$ cat config.mk
export PLATFORM = asap7
export DESIGN_NAME = gpio_config_loader
export DESIGN_NICKNAME = d
export VERILOG_FILES = /design/src/rtl/gpio_config_loader.sv
export SDC_FILE = /design/constraint.sdc
export NUM_CORES = 1
export LEC_CHECK = 0
export BUFFER_PORTS_ARGS = -buffer_cell BUFx2_ASAP7_75t_R
export CAP_MARGIN = 40
export CORE_MARGIN = 0.5
export CORE_UTILIZATION = 50
export CORNER = BC
export DETAILED_ROUTE_END_ITERATION = 8
export PLACE_DENSITY_LB_ADDON = 0.15
export SLEW_MARGIN = 20
export SYNTH_ARGS = -nofsm -noshare
export SYNTH_HDL_FRONTEND = slang
export SYNTH_SLANG_ARGS = --single-unit
$ cat constraint.sdc
# times in ps, capacitances in fF
create_clock -name clock -period 210 [get_ports clock]
set_clock_uncertainty 10 [all_clocks]
set_input_delay 0 -clock clock [delete_from_list [all_inputs] [get_ports clock]]
set_output_delay 0 -clock clock [all_outputs]
set_load 2 [all_outputs]
$ cat src/rtl/gpio_config_loader.sv
// GPIO configuration loader: after a start request, clears the pad control
// shift chain, shifts one configuration word per pad (pad NPADS-1 first,
// MSB first), then pulses the chain's parallel-load strobe.
module gpio_config_loader #(
  parameter int unsigned NPADS    = 19,
  parameter int unsigned CFG_BITS = 13,
  parameter int unsigned CLK_DIV  = 2,
  parameter int unsigned AW       = (NPADS > 1) ? $clog2(NPADS) : 1
) (
  input  logic                clock,
  input  logic                resetn,
  input  logic                start,
  output logic [AW-1:0]       cfg_addr,
  input  logic [CFG_BITS-1:0] cfg_data,
  output logic                busy,
  output logic                done,
  output logic                serial_clock,
  output logic                serial_data,
  output logic                serial_load,
  output logic                serial_resetn
);

  localparam int unsigned TW = (CLK_DIV > 1) ? $clog2(CLK_DIV) : 1;
  localparam int unsigned BW = (CFG_BITS > 1) ? $clog2(CFG_BITS) : 1;
  localparam logic [TW-1:0] TimerMax = TW'(CLK_DIV - 1);
  localparam logic [BW-1:0] BitMax   = BW'(CFG_BITS - 1);
  localparam logic [AW-1:0] PadMax   = AW'(NPADS - 1);

  typedef enum logic [2:0] {StIdle, StClr, StShift, StLoad, StFin} state_e;

  state_e              state_q, state_d;
  logic [TW-1:0]       timer_q, timer_d;
  logic                half_q, half_d;   // second half of the current two-phase slot
  logic [BW-1:0]       bit_q, bit_d;
  logic [AW-1:0]       pad_q, pad_d;
  logic [AW-1:0]       addr_q, addr_d;
  logic [CFG_BITS-1:0] shreg_q, shreg_d;
  logic                busy_q, busy_d;
  logic                done_q, done_d;
  logic                sclk_q, sclk_d;
  logic                sdat_q, sdat_d;
  logic                sload_q, sload_d;
  logic                srstn_q, srstn_d;

  logic                tick;
  logic [AW-1:0]       addr_dec;
  logic [CFG_BITS-1:0] shreg_shift;

  assign tick        = (timer_q == TimerMax);
  assign addr_dec    = (addr_q == '0) ? '0 : addr_q - 1'b1;
  assign shreg_shift = shreg_q << 1;

  // Next-state logic: sequence control, timer, counters and registered outputs
  always_comb begin
    state_d = state_q;
    timer_d = tick ? '0 : timer_q + 1'b1;
    half_d  = half_q;
    bit_d   = bit_q;
    pad_d   = pad_q;
    addr_d  = addr_q;
    shreg_d = shreg_q;
    busy_d  = busy_q;
    done_d  = 1'b0;
    sclk_d  = sclk_q;
    sdat_d  = sdat_q;
    sload_d = sload_q;
    srstn_d = 1'b1;

    unique case (state_q)
      StIdle: begin
        timer_d = '0;
        half_d  = 1'b0;
        addr_d  = PadMax;
        if (start) begin
          state_d = StClr;
          busy_d  = 1'b1;
          srstn_d = 1'b0;
        end
      end
      StClr: begin
        srstn_d = 1'b0;
        if (tick) begin
          half_d = ~half_q;
          if (half_q) begin
            // Leave the clear phase by presenting the MSB of the first word
            state_d = StShift;
            srstn_d = 1'b1;
            half_d  = 1'b0;
            pad_d   = PadMax;
            bit_d   = BitMax;
            shreg_d = cfg_data;
            sdat_d  = cfg_data[CFG_BITS-1];
            addr_d  = addr_dec;
          end
        end
      end
      StShift: begin
        if (tick) begin
          if (!half_q) begin
            half_d = 1'b1;
            sclk_d = 1'b1;
          end else begin
            half_d = 1'b0;
            sclk_d = 1'b0;
            if (bit_q != '0) begin
              bit_d   = bit_q - 1'b1;
              shreg_d = shreg_shift;
              sdat_d  = shreg_shift[CFG_BITS-1];
            end else if (pad_q != '0) begin
              pad_d   = pad_q - 1'b1;
              bit_d   = BitMax;
              shreg_d = cfg_data;
              sdat_d  = cfg_data[CFG_BITS-1];
              addr_d  = addr_dec;
            end else begin
              state_d = StLoad;
              sdat_d  = 1'b0;
              sload_d = 1'b1;
            end
          end
        end
      end
      StLoad: begin
        if (tick) begin
          half_d = ~half_q;
          if (!half_q) begin
            sload_d = 1'b0;
          end else begin
            state_d = StFin;
            half_d  = 1'b0;
            busy_d  = 1'b0;
            done_d  = 1'b1;
          end
        end
      end
      StFin: begin
        state_d = StIdle;
        addr_d  = PadMax;
      end
      default: state_d = StIdle;
    endcase
  end

  // State register; every output is taken straight from a flop
  always_ff @(posedge clock or negedge resetn) begin
    if (!resetn) begin
      state_q <= StIdle;
      timer_q <= '0;
      half_q  <= 1'b0;
      bit_q   <= '0;
      pad_q   <= '0;
      addr_q  <= PadMax;
      shreg_q <= '0;
      busy_q  <= 1'b0;
      done_q  <= 1'b0;
      sclk_q  <= 1'b0;
      sdat_q  <= 1'b0;
      sload_q <= 1'b0;
      srstn_q <= 1'b0;
    end else begin
      state_q <= state_d;
      timer_q <= timer_d;
      half_q  <= half_d;
      bit_q   <= bit_d;
      pad_q   <= pad_d;
      addr_q  <= addr_d;
      shreg_q <= shreg_d;
      busy_q  <= busy_d;
      done_q  <= done_d;
      sclk_q  <= sclk_d;
      sdat_q  <= sdat_d;
      sload_q <= sload_d;
      srstn_q <= srstn_d;
    end
  end

  assign cfg_addr      = addr_q;
  assign busy          = busy_q;
  assign done          = done_q;
  assign serial_clock  = sclk_q;
  assign serial_data   = sdat_q;
  assign serial_load   = sload_q;
  assign serial_resetn = srstn_q;

endmodule

==> results of run 1 <==
-- per-stage QoR --
| step | cells | TNS (ps) |
|---|---|---|
| 2_1_floorplan | 245 | 0 |
| 3_3_place_gp | 341 | -5.54 |
| 3_5_place_dp | 341 | -0.133 |
| 4_1_cts | 385 | 0 |
| 5_1_grt | 386 | 0 |
| 6_report | 386 | 0 |
-- timing repair --
action	4_1_cts	5_1_grt
hold buffers	36	1
endpoints found under the hold margin	53	1
resized for setup	1	1
setup endpoints to repair	11	6
-- power by group through the flow --
stage                     sequential [mW]  clock, mW  combinational, mW
after floorplan                     0.526          0              0.648
after global placement              0.526          0              0.814
after detailed placement            0.529          0              0.821
after CTS                           0.520      0.195              0.845
after global routing                0.527      0.204              0.882
final                               0.519      0.195              0.846
-- placed cells by master (no fill, tap or decap), drive strengths merged, types with 5 or more instances in the layout --
cell	Yosys	routed
DFFASRHQN	37	37
AND2	9	9
TIEHI	1	37
NOR2	7	7
AND3	10	10
AOI21	19	19
OR3	5	5
OA211	15	15
BUF	13	98
INV	23	23
AO21	16	16
OA21	8	8
OAI21	7	7
NAND2	21	21
-- registers in the layout, indices dropped and copies added (netlist names), 3 cells and up --
| register | count |
|---|---|
| shreg_q | 12 |
| cfg_addr | 5 |
| pad_q | 5 |
| bit_q | 4 |
| state_q | 3 |
-- final cells by class --
cell class,count,area share [%]
timing repair buffer,90,17.8
clock buffer,8,2.34
sequential,37,34.7
inverter,23,2.49
multi-input combinational,135,34.7
tap,56,4.04
tie,37,4.00
-- worst max-delay path, cell delays in order (launching register included) --
cell and delay [ps]:
DFFASRHQNx1 61, BUFx3 24, AND2x2 16, OA211x2 29, OA21x2 26, AND4x1 16, OR3x1 20
-- cell families after synthesis --
logic type	synth area share [%]
DFF	46.2
and+or+nand+nor	20.3
other	0.144
AOI/OAI and AO/OA	24.4
buffers and inverters	7.97
xor gates and xnor gates	1.06
-- metal layers --
| metal | track usage [%] | vias to the layer above | wire length [um] |
|---|---|---|---|
| M7 | 0 | - | 0 |
| M6 | 0 | 0 | 0 |
| M5 | 3.48 | 0 | 22 |
| M4 | 2.10 | 27 | 43 |
| M3 | 20.2 | 120 | 306 |
| M2 | 22.8 | 1275 | 202 |
| M1 | - | 913 | - |
-- how the worst max path moves through the flow --
stage,startpoint,end
2_1_floorplan,pad_q[1],shreg_q[10]
3_3_place_gp,state_q[1],shreg_q[1]
3_5_place_dp,state_q[1],shreg_q[4]
4_1_cts,state_q[1],shreg_q[0]
5_1_grt,state_q[1],shreg_q[3]
6_report,state_q[0],cfg_addr[1]
==> out/qor.txt, run 1 <==
R2R Setup Slk: 3 ps
YS warnings: 1
gr usage total: 9.95%
Sw Pwr: 0.611 mW
area of the multi-input gates: 14.0 um^2
Final Hold Viols: 0
first-pass GRT wire length: 983 um
chip height: 8.79 um
FFs w/ async S/R, synth: 100%
count of final setup violators: 0
ranking of synthesized cells by area: DFFASRHQNx1, AOI21x1, NAND2x1, OA211x2, AO21x1
count leader, synth: DFFASRHQNx1
Synth Area per Inst: 0.145 um^2
vias in the first global route: 2190
area delta synth->final: 33.2%
Worst VDD drop: 0.00813 V
TritonCTS buffer count: 5
area post-placement: 36.6 um^2
Clock Pin Slew Worst Setup and Hold Paths: 26 ps
Initial Util: 52.0%
Clk network pwr share: 12.5%
Cell Rows: 28
post-synth top area cell: DFFASRHQNx1
Worst Path Max Fanout: 7
final worst slack: 2.88 ps
final core utilization: 69.3%
CP endpoint kind: register
fin. max-slew vios: 0
Mapped Cells: 209
drt pass-1 iters: 4
DR WL/cell: 1.49 um
ys flop type: DFFASRHQNx1
# nets final: 345
total gr overflow: 0
RSZ-0062 raised after global routing: no
DP Worst Slack: -0.0728 ps
fmax: 4.83 GHz
Seq/Total Area, Yosys: 46.2%
CP Class: reg -> reg
CTS tree: done
Comb pwr share: 54.2%
status: complete, no violations
clk sink count: 37
die footprint: 77.3 um^2
fillers: 315
Routed WL: 574 um
Slew HR: 78.4%
Static Leak: 21.8 nW
DRC: 0
launch point of the worst reg-to-reg path: state_q[0]
WP data required: 236 ps
Sw Ratio: 39.2%
Ant. Diodes: 0
Unique masters post-synth: 29
Max Buffers Root-to-Sink: 2
Tmin final: 207 ps
post-DP HPWL: 414 um
Die W: 8.79 um
H-Tree Depth: 2
Finished Cell Area: 40.4 um^2
Yosys reg bits: 37
vias per inst: 6.05
Tcrit/Tclk final: 98.6%
CTS Root Cell: BUFx2
Routed Antenna Nets: 0
MaxCap Viol Count: 0
Commonest cells post-synth: DFFASRHQNx1, INVx1, NAND2x1, AOI21x1, AO21x1
post-CTS setup buffers: 0
Pwr Total: 1.56 mW
core area: 58.4 um^2
R2R Path End: cfg_addr[1]
clock latency on the worst-skew pair: 39 ps
Reg2Reg Depth: 6
Worst setup SP type: register
I/O Buffers: 26
I/O pin count: 27
share of power burned in registers: 33.3%
Hold WS: 0.559 ps
largest net degree at the start of global routing: 27
detailed router's first-iteration violation count: 63
worst path arrival time: 233 ps
mapped cell area: 30.4 um^2
Worst-Margin Slew: 69.2 ps
layout cell share with drive strength beyond 1: 41.8%
Hold Path Class: in -> async
DR vias: 2335
share of the synthesized area in the top cell type: 46.2%
Pint: 0.948 mW
RePlAce Congestion: 0.540
Sequential cell area: 14.0 um^2
PwrDens: 38600 mW/mm^2
Power figures use the tool's default switching activity.
==> run 2, diff against run 1 <==
Settings changed: CORE_UTILIZATION 50 to 53, PLACE_DENSITY set to 0.82, PLACE_DENSITY_LB_ADDON 0.15 to unset.
==> run 2 against run 1 <==
  * First-iteration DRC count down 13%
  * Sequential power about the same
  * Sequential share of layout area up 0.55 points
  * Largest cell class unchanged
  * Fmax grew 0.57%
  * Count of clock-buffer cells in the layout fell by 1
  * Design area down 1.6%
  * Critical endpoint is now shreg_q[9]
  * Worst setup slack improved by 1.2 ps
  * Hold slack gained 1.8 ps
  * Flip-flop and latch count stayed put
  * Utilization grew 3.5 points
  * Clock power decreased by 27%
==> out/qor.txt, run 2 (synthesized netlist as in run 1, its figures left out) <==
Worst setup SP type: register
detailed router's first-iteration violation count: 55 (-13%)
# nets final: 343 (-0.58%)
WL M4: 42 um (-2.3%)
DP Worst Slack: 4.24 ps (+4.32 ps)
Tcrit/Tclk final: 98.1% (-0.56 points)
Die W: 8.57 um (-2.5%)
clk sink count: 37 (unchanged)
Ant. Diodes: 0 (unchanged)
vias per inst: 6.06 (+0.14%)
H-Tree Depth: 2 (unchanged)
chip height: 8.57 um (-2.5%)
status: complete, no violations
Max Buffers Root-to-Sink: 2 (unchanged)
core area: 54.7 um^2 (-6.3%)
Slew HR: 76.3% (-2.1 points)
count of final setup violators: 0 (unchanged)
Routed Antenna Nets: 0 (unchanged)
largest net degree at the start of global routing: 27 (unchanged)
M3 Wirelength: 301 um (-1.6%)
DR vias: 2308 (-1.2%)
TritonCTS buffer count: 5 (unchanged)
vias in the first global route: 2170 (-0.91%)
Clock Pin Slew Worst Setup and Hold Paths: 23 ps (-3 ps)
first-pass GRT wire length: 941 um (-4.3%)
max reg flops: 12 (unchanged)
Final Hold Viols: 0 (unchanged)
Hold Path Class: in -> reg
Finished Cell Area: 39.8 um^2 (-1.6%)
DRC: 0 (unchanged)
MaxCap Viol Count: 0 (unchanged)
slowest CP cell: DFFASRHQNx1
final worst slack: 4.06 ps (+1.18 ps)
layout cell share with drive strength beyond 1: 41.0% (-0.84 points)
area post-placement: 36.2 um^2 (-1.2%)
M2 WL: 198 um (-2.0%)
Pwr Total: 1.50 mW (-3.9%)
die footprint: 73.4 um^2 (-5.0%)
Routed WL: 564 um (-1.7%)
Worst VDD drop: 0.00763 V (-6.2%)
most common cell after layout, fill and taps aside: BUFx2
post-DP HPWL: 389 um (-6.1%)
DR WL/cell: 1.48 um (-0.45%)
I/O Buffers: 26 (unchanged)
most flop-heavy register: shreg_q
I/O pin count: 27 (unchanged)
PwrDens: 37700 mW/mm^2 (-2.3%)
fin. max-slew vios: 0 (unchanged)
area delta synth->final: 31.1%
Static Leak: 21.1 nW (-3.1%)
Worst Path Max Fanout: 26 (+19)
worst path arrival time: 222 ps (-11 ps)
Tmin final: 206 ps (-1.18 ps)
CTS Root Cell: BUFx2
CTS tree: done
WP data required: 226 ps (-10 ps)
CP Cell Sequence: AND4x1 -> BUFx3 -> OR4x1 -> BUFx10 -> NAND2x1 -> OA211x2 -> AOI21x1
Cell Rows: 27 (-3.6%)
CP Class: reg -> reg
clock latency on the worst-skew pair: 38 ps (about the same)
CP endpoint kind: register
total gr overflow: 0 (unchanged)
Worst-Margin Slew: 75.9 ps (+6.73 ps)
Initial Util: 55.5% (+3.5 points)
most frequent cells in the layout: BUFx2, DFFASRHQNx1, TIEHIx1
fmax: 4.86 GHz (+0.57%)
drt pass-1 iters: 3 (-1)
crit-path max cell delay: 54 ps (-7 ps)
gr usage total: 9.91% (-0.040 points)
RePlAce Congestion: 0.551 (+2.1%)
run 2: changes by cell type in the layout (fill, tap and decap cells not counted), sizes merged:
cell,previous run,this run
BUF,98,95
run 2: metrics by stage:
stage / std cells / hold WS [ps] / util [%] / TNS, ps
3_5_place_dp: 336 / 2.79 / 66.2 / 0
2_1_floorplan: 245 / -35.8 / - / 0
4_1_cts: 379 / 1.42 / 72.3 / 0
3_3_place_gp: 336 / 2.70 / 66.2 / 0
6_report: 381 / 2.40 / 72.7 / 0
5_1_grt: 381 / 1.41 / 72.7 / -2.60
run 2: layout make-up:
cell class | count | area, um^2
multi-input cells | 135 | 14.0
flip-flops and latches | 37 | 14.0
tie cells | 37 | 1.62
repair buffers | 88 | 6.97
inverters | 23 | 1.01
fillers | 275 | 14.9
well taps | 54 | 1.57
clock buffers | 7 | 0.612
run 2: final timing paths:
| kind | from | cells after the start | end | slack, ps |
|---|---|---|---|---|
| max in group asynchronous | resetn | 5 | cfg_addr[1] | 144 |
| min | cfg_data[8] | 6 | shreg_q[8] | 2 |
| min reg2reg | shreg_q[6] | 1 | shreg_q[6] | 29 |
| max | bit_q[0] | 7 | shreg_q[9] | 4 |
| min in group asynchronous | resetn | 5 | tick | 7 |
| max reg2reg | bit_q[0] | 7 | shreg_q[9] | 4 |
run 2: where the power goes:
part	total (mW)	switching (mW)	internal, mW
logic	0.837	0.424	0.413
clock network	0.143	0.0830	0.0595
registers	0.520	0.0973	0.423
total	1.50	0.604	0.896
run 2: critical path: cells and delay by family, from the launching register on:
kind	cells	cell delay [ps]
flip-flops	1	54
AND/OR/NAND/NOR	3	51
AO/OA/AOI/OAI	2	37
buffers and inverters	2	37
run 2: routing by layer:
| layer | up-vias | track usage, % | part of all wire, % |
|---|---|---|---|
| M2 | 1273 | 21.5 | 35 |
| M4 | 26 | 2.47 | 7.4 |
| M3 | 101 | 20.4 | 53 |
| M6 | 0 | 0 | 0 |
| M7 | - | 0 | 0 |
| M5 | 0 | 3.97 | 3.9 |
| M1 | 908 | - | - |
run 2: what timing repair did:
action                                 4_1_cts  5_1_grt
hold buffers                                36        0
pin swaps                                    0        2
endpoints found under the hold margin       53        0
setup buffers                                0        2
setup endpoints to repair                    1       10
resized for setup                            1        1
==> run 3, diff against run 2 <==
Clock period 210 ps to 183 ps, I/O delays scaled along.
==> run 3 against run 2 <==
  * The run now ends with negative hold slack, negative setup slack unresolved
  * Combinational power rose by 46%
  * Final cell count rose by 9.4%
  * Utilization rose by 7.7 points
  * Hold slack got worse by 2.7 ps
  * Via count rose by 14%
  * Fmax rose by 1.9%
  * Design area rose by 11%
  * Largest power group unchanged
  * Sequential power rose by 11%
  * Flip-flop and latch count did not move
  * Total power rose by 32%
  * Die area did not move
==> out/qor.txt, run 3 (synthesized netlist as in run 1, its figures left out) <==
Finished Cell Area: 44.0 um^2 (+11%)
PwrDens: 44900 mW/mm^2 (+19%)
Comb pwr share: 61.8% (+6.0 points)
Worst setup SP type: register
Initial Util: 55.5% (unchanged)
core area: 54.7 um^2 (unchanged)
RePlAce Congestion: 0.508 (-7.7%)
Die W: 8.57 um (unchanged)
status: complete, but fails checks
post-DP HPWL: 429 um (+10%)
crit path launch: pad_q[4]
fillers: 232 (-16%)
crit-path max cell delay: 48 ps (-6 ps)
Worst-Margin Slew: 108 ps (+31.9 ps)
most common cell after layout, fill and taps aside: BUFx2
DR vias: 2622 (+14%)
R2R Setup Slk: -19 ps (-23 ps)
area post-placement: 38.0 um^2 (+4.8%)
layout cell share with drive strength beyond 1: 50.1% (+9.2 points)
min-delay src: cfg_data[8]
Final Hold Viols: 1 (+1)
Worst Path Max Fanout: 6 (-77%)
max reg flops: 12 (unchanged)
Ant. Diodes: 0 (unchanged)
chip height: 8.57 um (unchanged)
setup tns final: -388 ps (-388 ps)
fin. max-slew vios: 0 (unchanged)
count of final setup violators: 26 (+26)
WHS Path Cells: 6 (unchanged)
Max Buffers Root-to-Sink: 2 (unchanged)
slowest CP cell: DFFASRHQNx1
CP Class: reg -> reg
CTS Root Cell: BUFx2
CP endpoint kind: register
most flop-heavy register: shreg_q
clock latency on the worst-skew pair: 40 ps (+2 ps)
launch point of the worst reg-to-reg path: pad_q[4]
Clk network pwr share: 8.9% (-0.6 points)
CP Cell Sequence: AND5x2 -> OA211x2 -> OR3x2 -> OR3x1 -> OAI21x1
first-pass GRT wire length: 1150 um (+22%)
Routed Antenna Nets: 0 (unchanged)
most frequent cells in the layout: BUFx2, BUFx3, DFFASRHQNx1, TIEHIx1, INVx1
detailed router's first-iteration violation count: 68 (+24%)
Pint: 1.18 mW (+32%)
final core utilization: 80.4% (+7.7 points)
R2R Path End: bit_q[1]
Hold WS: -0.320 ps (-2.72 ps)
DRC: 0 (unchanged)
CTS tree: done
drt pass-1 iters: 4 (+1)
Sw Ratio: 40.3% (about the same)
vias per inst: 6.29 (+3.8%)
fmax: 4.95 GHz (+1.9%)
clk sink count: 37 (unchanged)
Tmin final: 202 ps (-3.81 ps)
WP data required: 199 ps (-27 ps)
RSZ-0062 raised after global routing: yes
Hold EP: shreg_q[8]
Pwr Total: 1.97 mW (+32%)
Cell Rows: 27 (unchanged)
worst path arrival time: 218 ps (-4 ps)
Sw Pwr: 0.796 mW (+32%)
Worst VDD drop: 0.0109 V (+42%)
failing checks: negative hold slack, negative setup slack
vias in the first global route: 2566 (+18%)
Static Leak: 25.9 nW (+23%)
DR WL/cell: 1.70 um (+15%)
Global Route M4 Usage: 2.36% (-0.11 points)
total gr overflow: 0 (unchanged)
die footprint: 73.4 um^2 (unchanged)
Routed WL: 708 um (+26%)
I/O Buffers: 26 (unchanged)
Reg2Reg Depth: 5 (-2)
Slew HR: 66.3% (-10 points)
TritonCTS buffer count: 5 (unchanged)
H-Tree Depth: 2 (unchanged)
final worst slack: -19.1 ps (-23.2 ps)
gr usage total: 12.1% (+2.2 points)
Most Crowded Layer GR: M3
Clock Pin Slew Worst Setup and Hold Paths: 29 ps (+6 ps)
M2 Track Usage GR: 24.9% (+3.4 points)
Hold Path Class: in -> reg
share of power burned in registers: 29.3% (-5.4 points)
# nets final: 378 (+10%)
MaxCap Viol Count: 0 (unchanged)
area delta synth->final: 45.0%
GR Layer Usage M3: 26.9% (+6.5 points)
I/O pin count: 27 (unchanged)
largest net degree at the start of global routing: 31 (+15%)
Tcrit/Tclk final: 110% (+12 points)
-- run 3: cell count changes in the layout (fill, tap and decap cells not counted), sizes merged --
| cell | previous run | this run |
|---|---|---|
| INV | 23 | 25 |
| NOR3 | 1 | 2 |
| BUF | 95 | 128 |
-- run 3: worst max path at each step --
stage / end / slack, ps
floorplan: shreg_q[11] / -19
global placement: shreg_q[6] / -16
detailed placement: shreg_q[8] / -21
CTS: shreg_q[5] / -16
global route: bit_q[1] / -21
finish: bit_q[1] / -19
-- run 3: repair_timing --
item | 4_1_cts | 5_1_grt
endpoints found under the setup margin | 26 | 29
hold buffers | 38 | 0
gates cloned | 3 | 1
gates resized for setup | 18 | 7
endpoints found under the hold margin | 47 | 0
pin swaps | 19 | 16
setup buffers | 9 | 4
-- run 3: metrics by stage --
step | std cells | worst slack, ps | hold WS, ps
after floorplan | 245 | -19.4 | -35.8
after global placement | 354 | -16.0 | 4.68
after detailed placement | 354 | -20.6 | 4.29
after CTS | 412 | -15.8 | 0.0466
after global routing | 417 | -21.4 | 0.123
final | 417 | -19.1 | -0.320
-- run 3: layout make-up --
class,count,area (um^2),share of cell area [%]
inverter,23,1.04,2.35
timing repair buffer,122,10.4,23.5
clock buffer,6,0.539,1.23
multi-input combinational,136,14.7,33.4
clock inverter,2,0.160,0.364
tap,54,1.57,3.58
tie,37,1.62,3.68
sequential,37,14.0,31.9
-- run 3: per-layer routing --
metal  share of wire [%]  vias to the layer above  wire (um)
M7                     0                        -          0
M4                   9.3                       50         66
M3                    56                      212        393
M5                   4.7                        0         33
M1                     -                      980          -
M6                     0                        0          0
M2                    30                     1380        214
-- run 3: worst max-delay path: cells and delay by family (launching register included) --
family	cells	cell delay (ps)
and+or+nand+nor	3	89
AOI/OAI and AO/OA	2	40
DFF	1	48
-- run 3: power by group through the flow --
stage | Combinational [mW] | Sequential [mW] | Clock, mW
CTS | 1.16 | 0.576 | 0.176
detailed placement | 1.03 | 0.588 | 0
floorplan | 0.788 | 0.604 | 0
global placement | 1.02 | 0.584 | 0
finish | 1.22 | 0.579 | 0.176
global route | 1.26 | 0.584 | 0.182
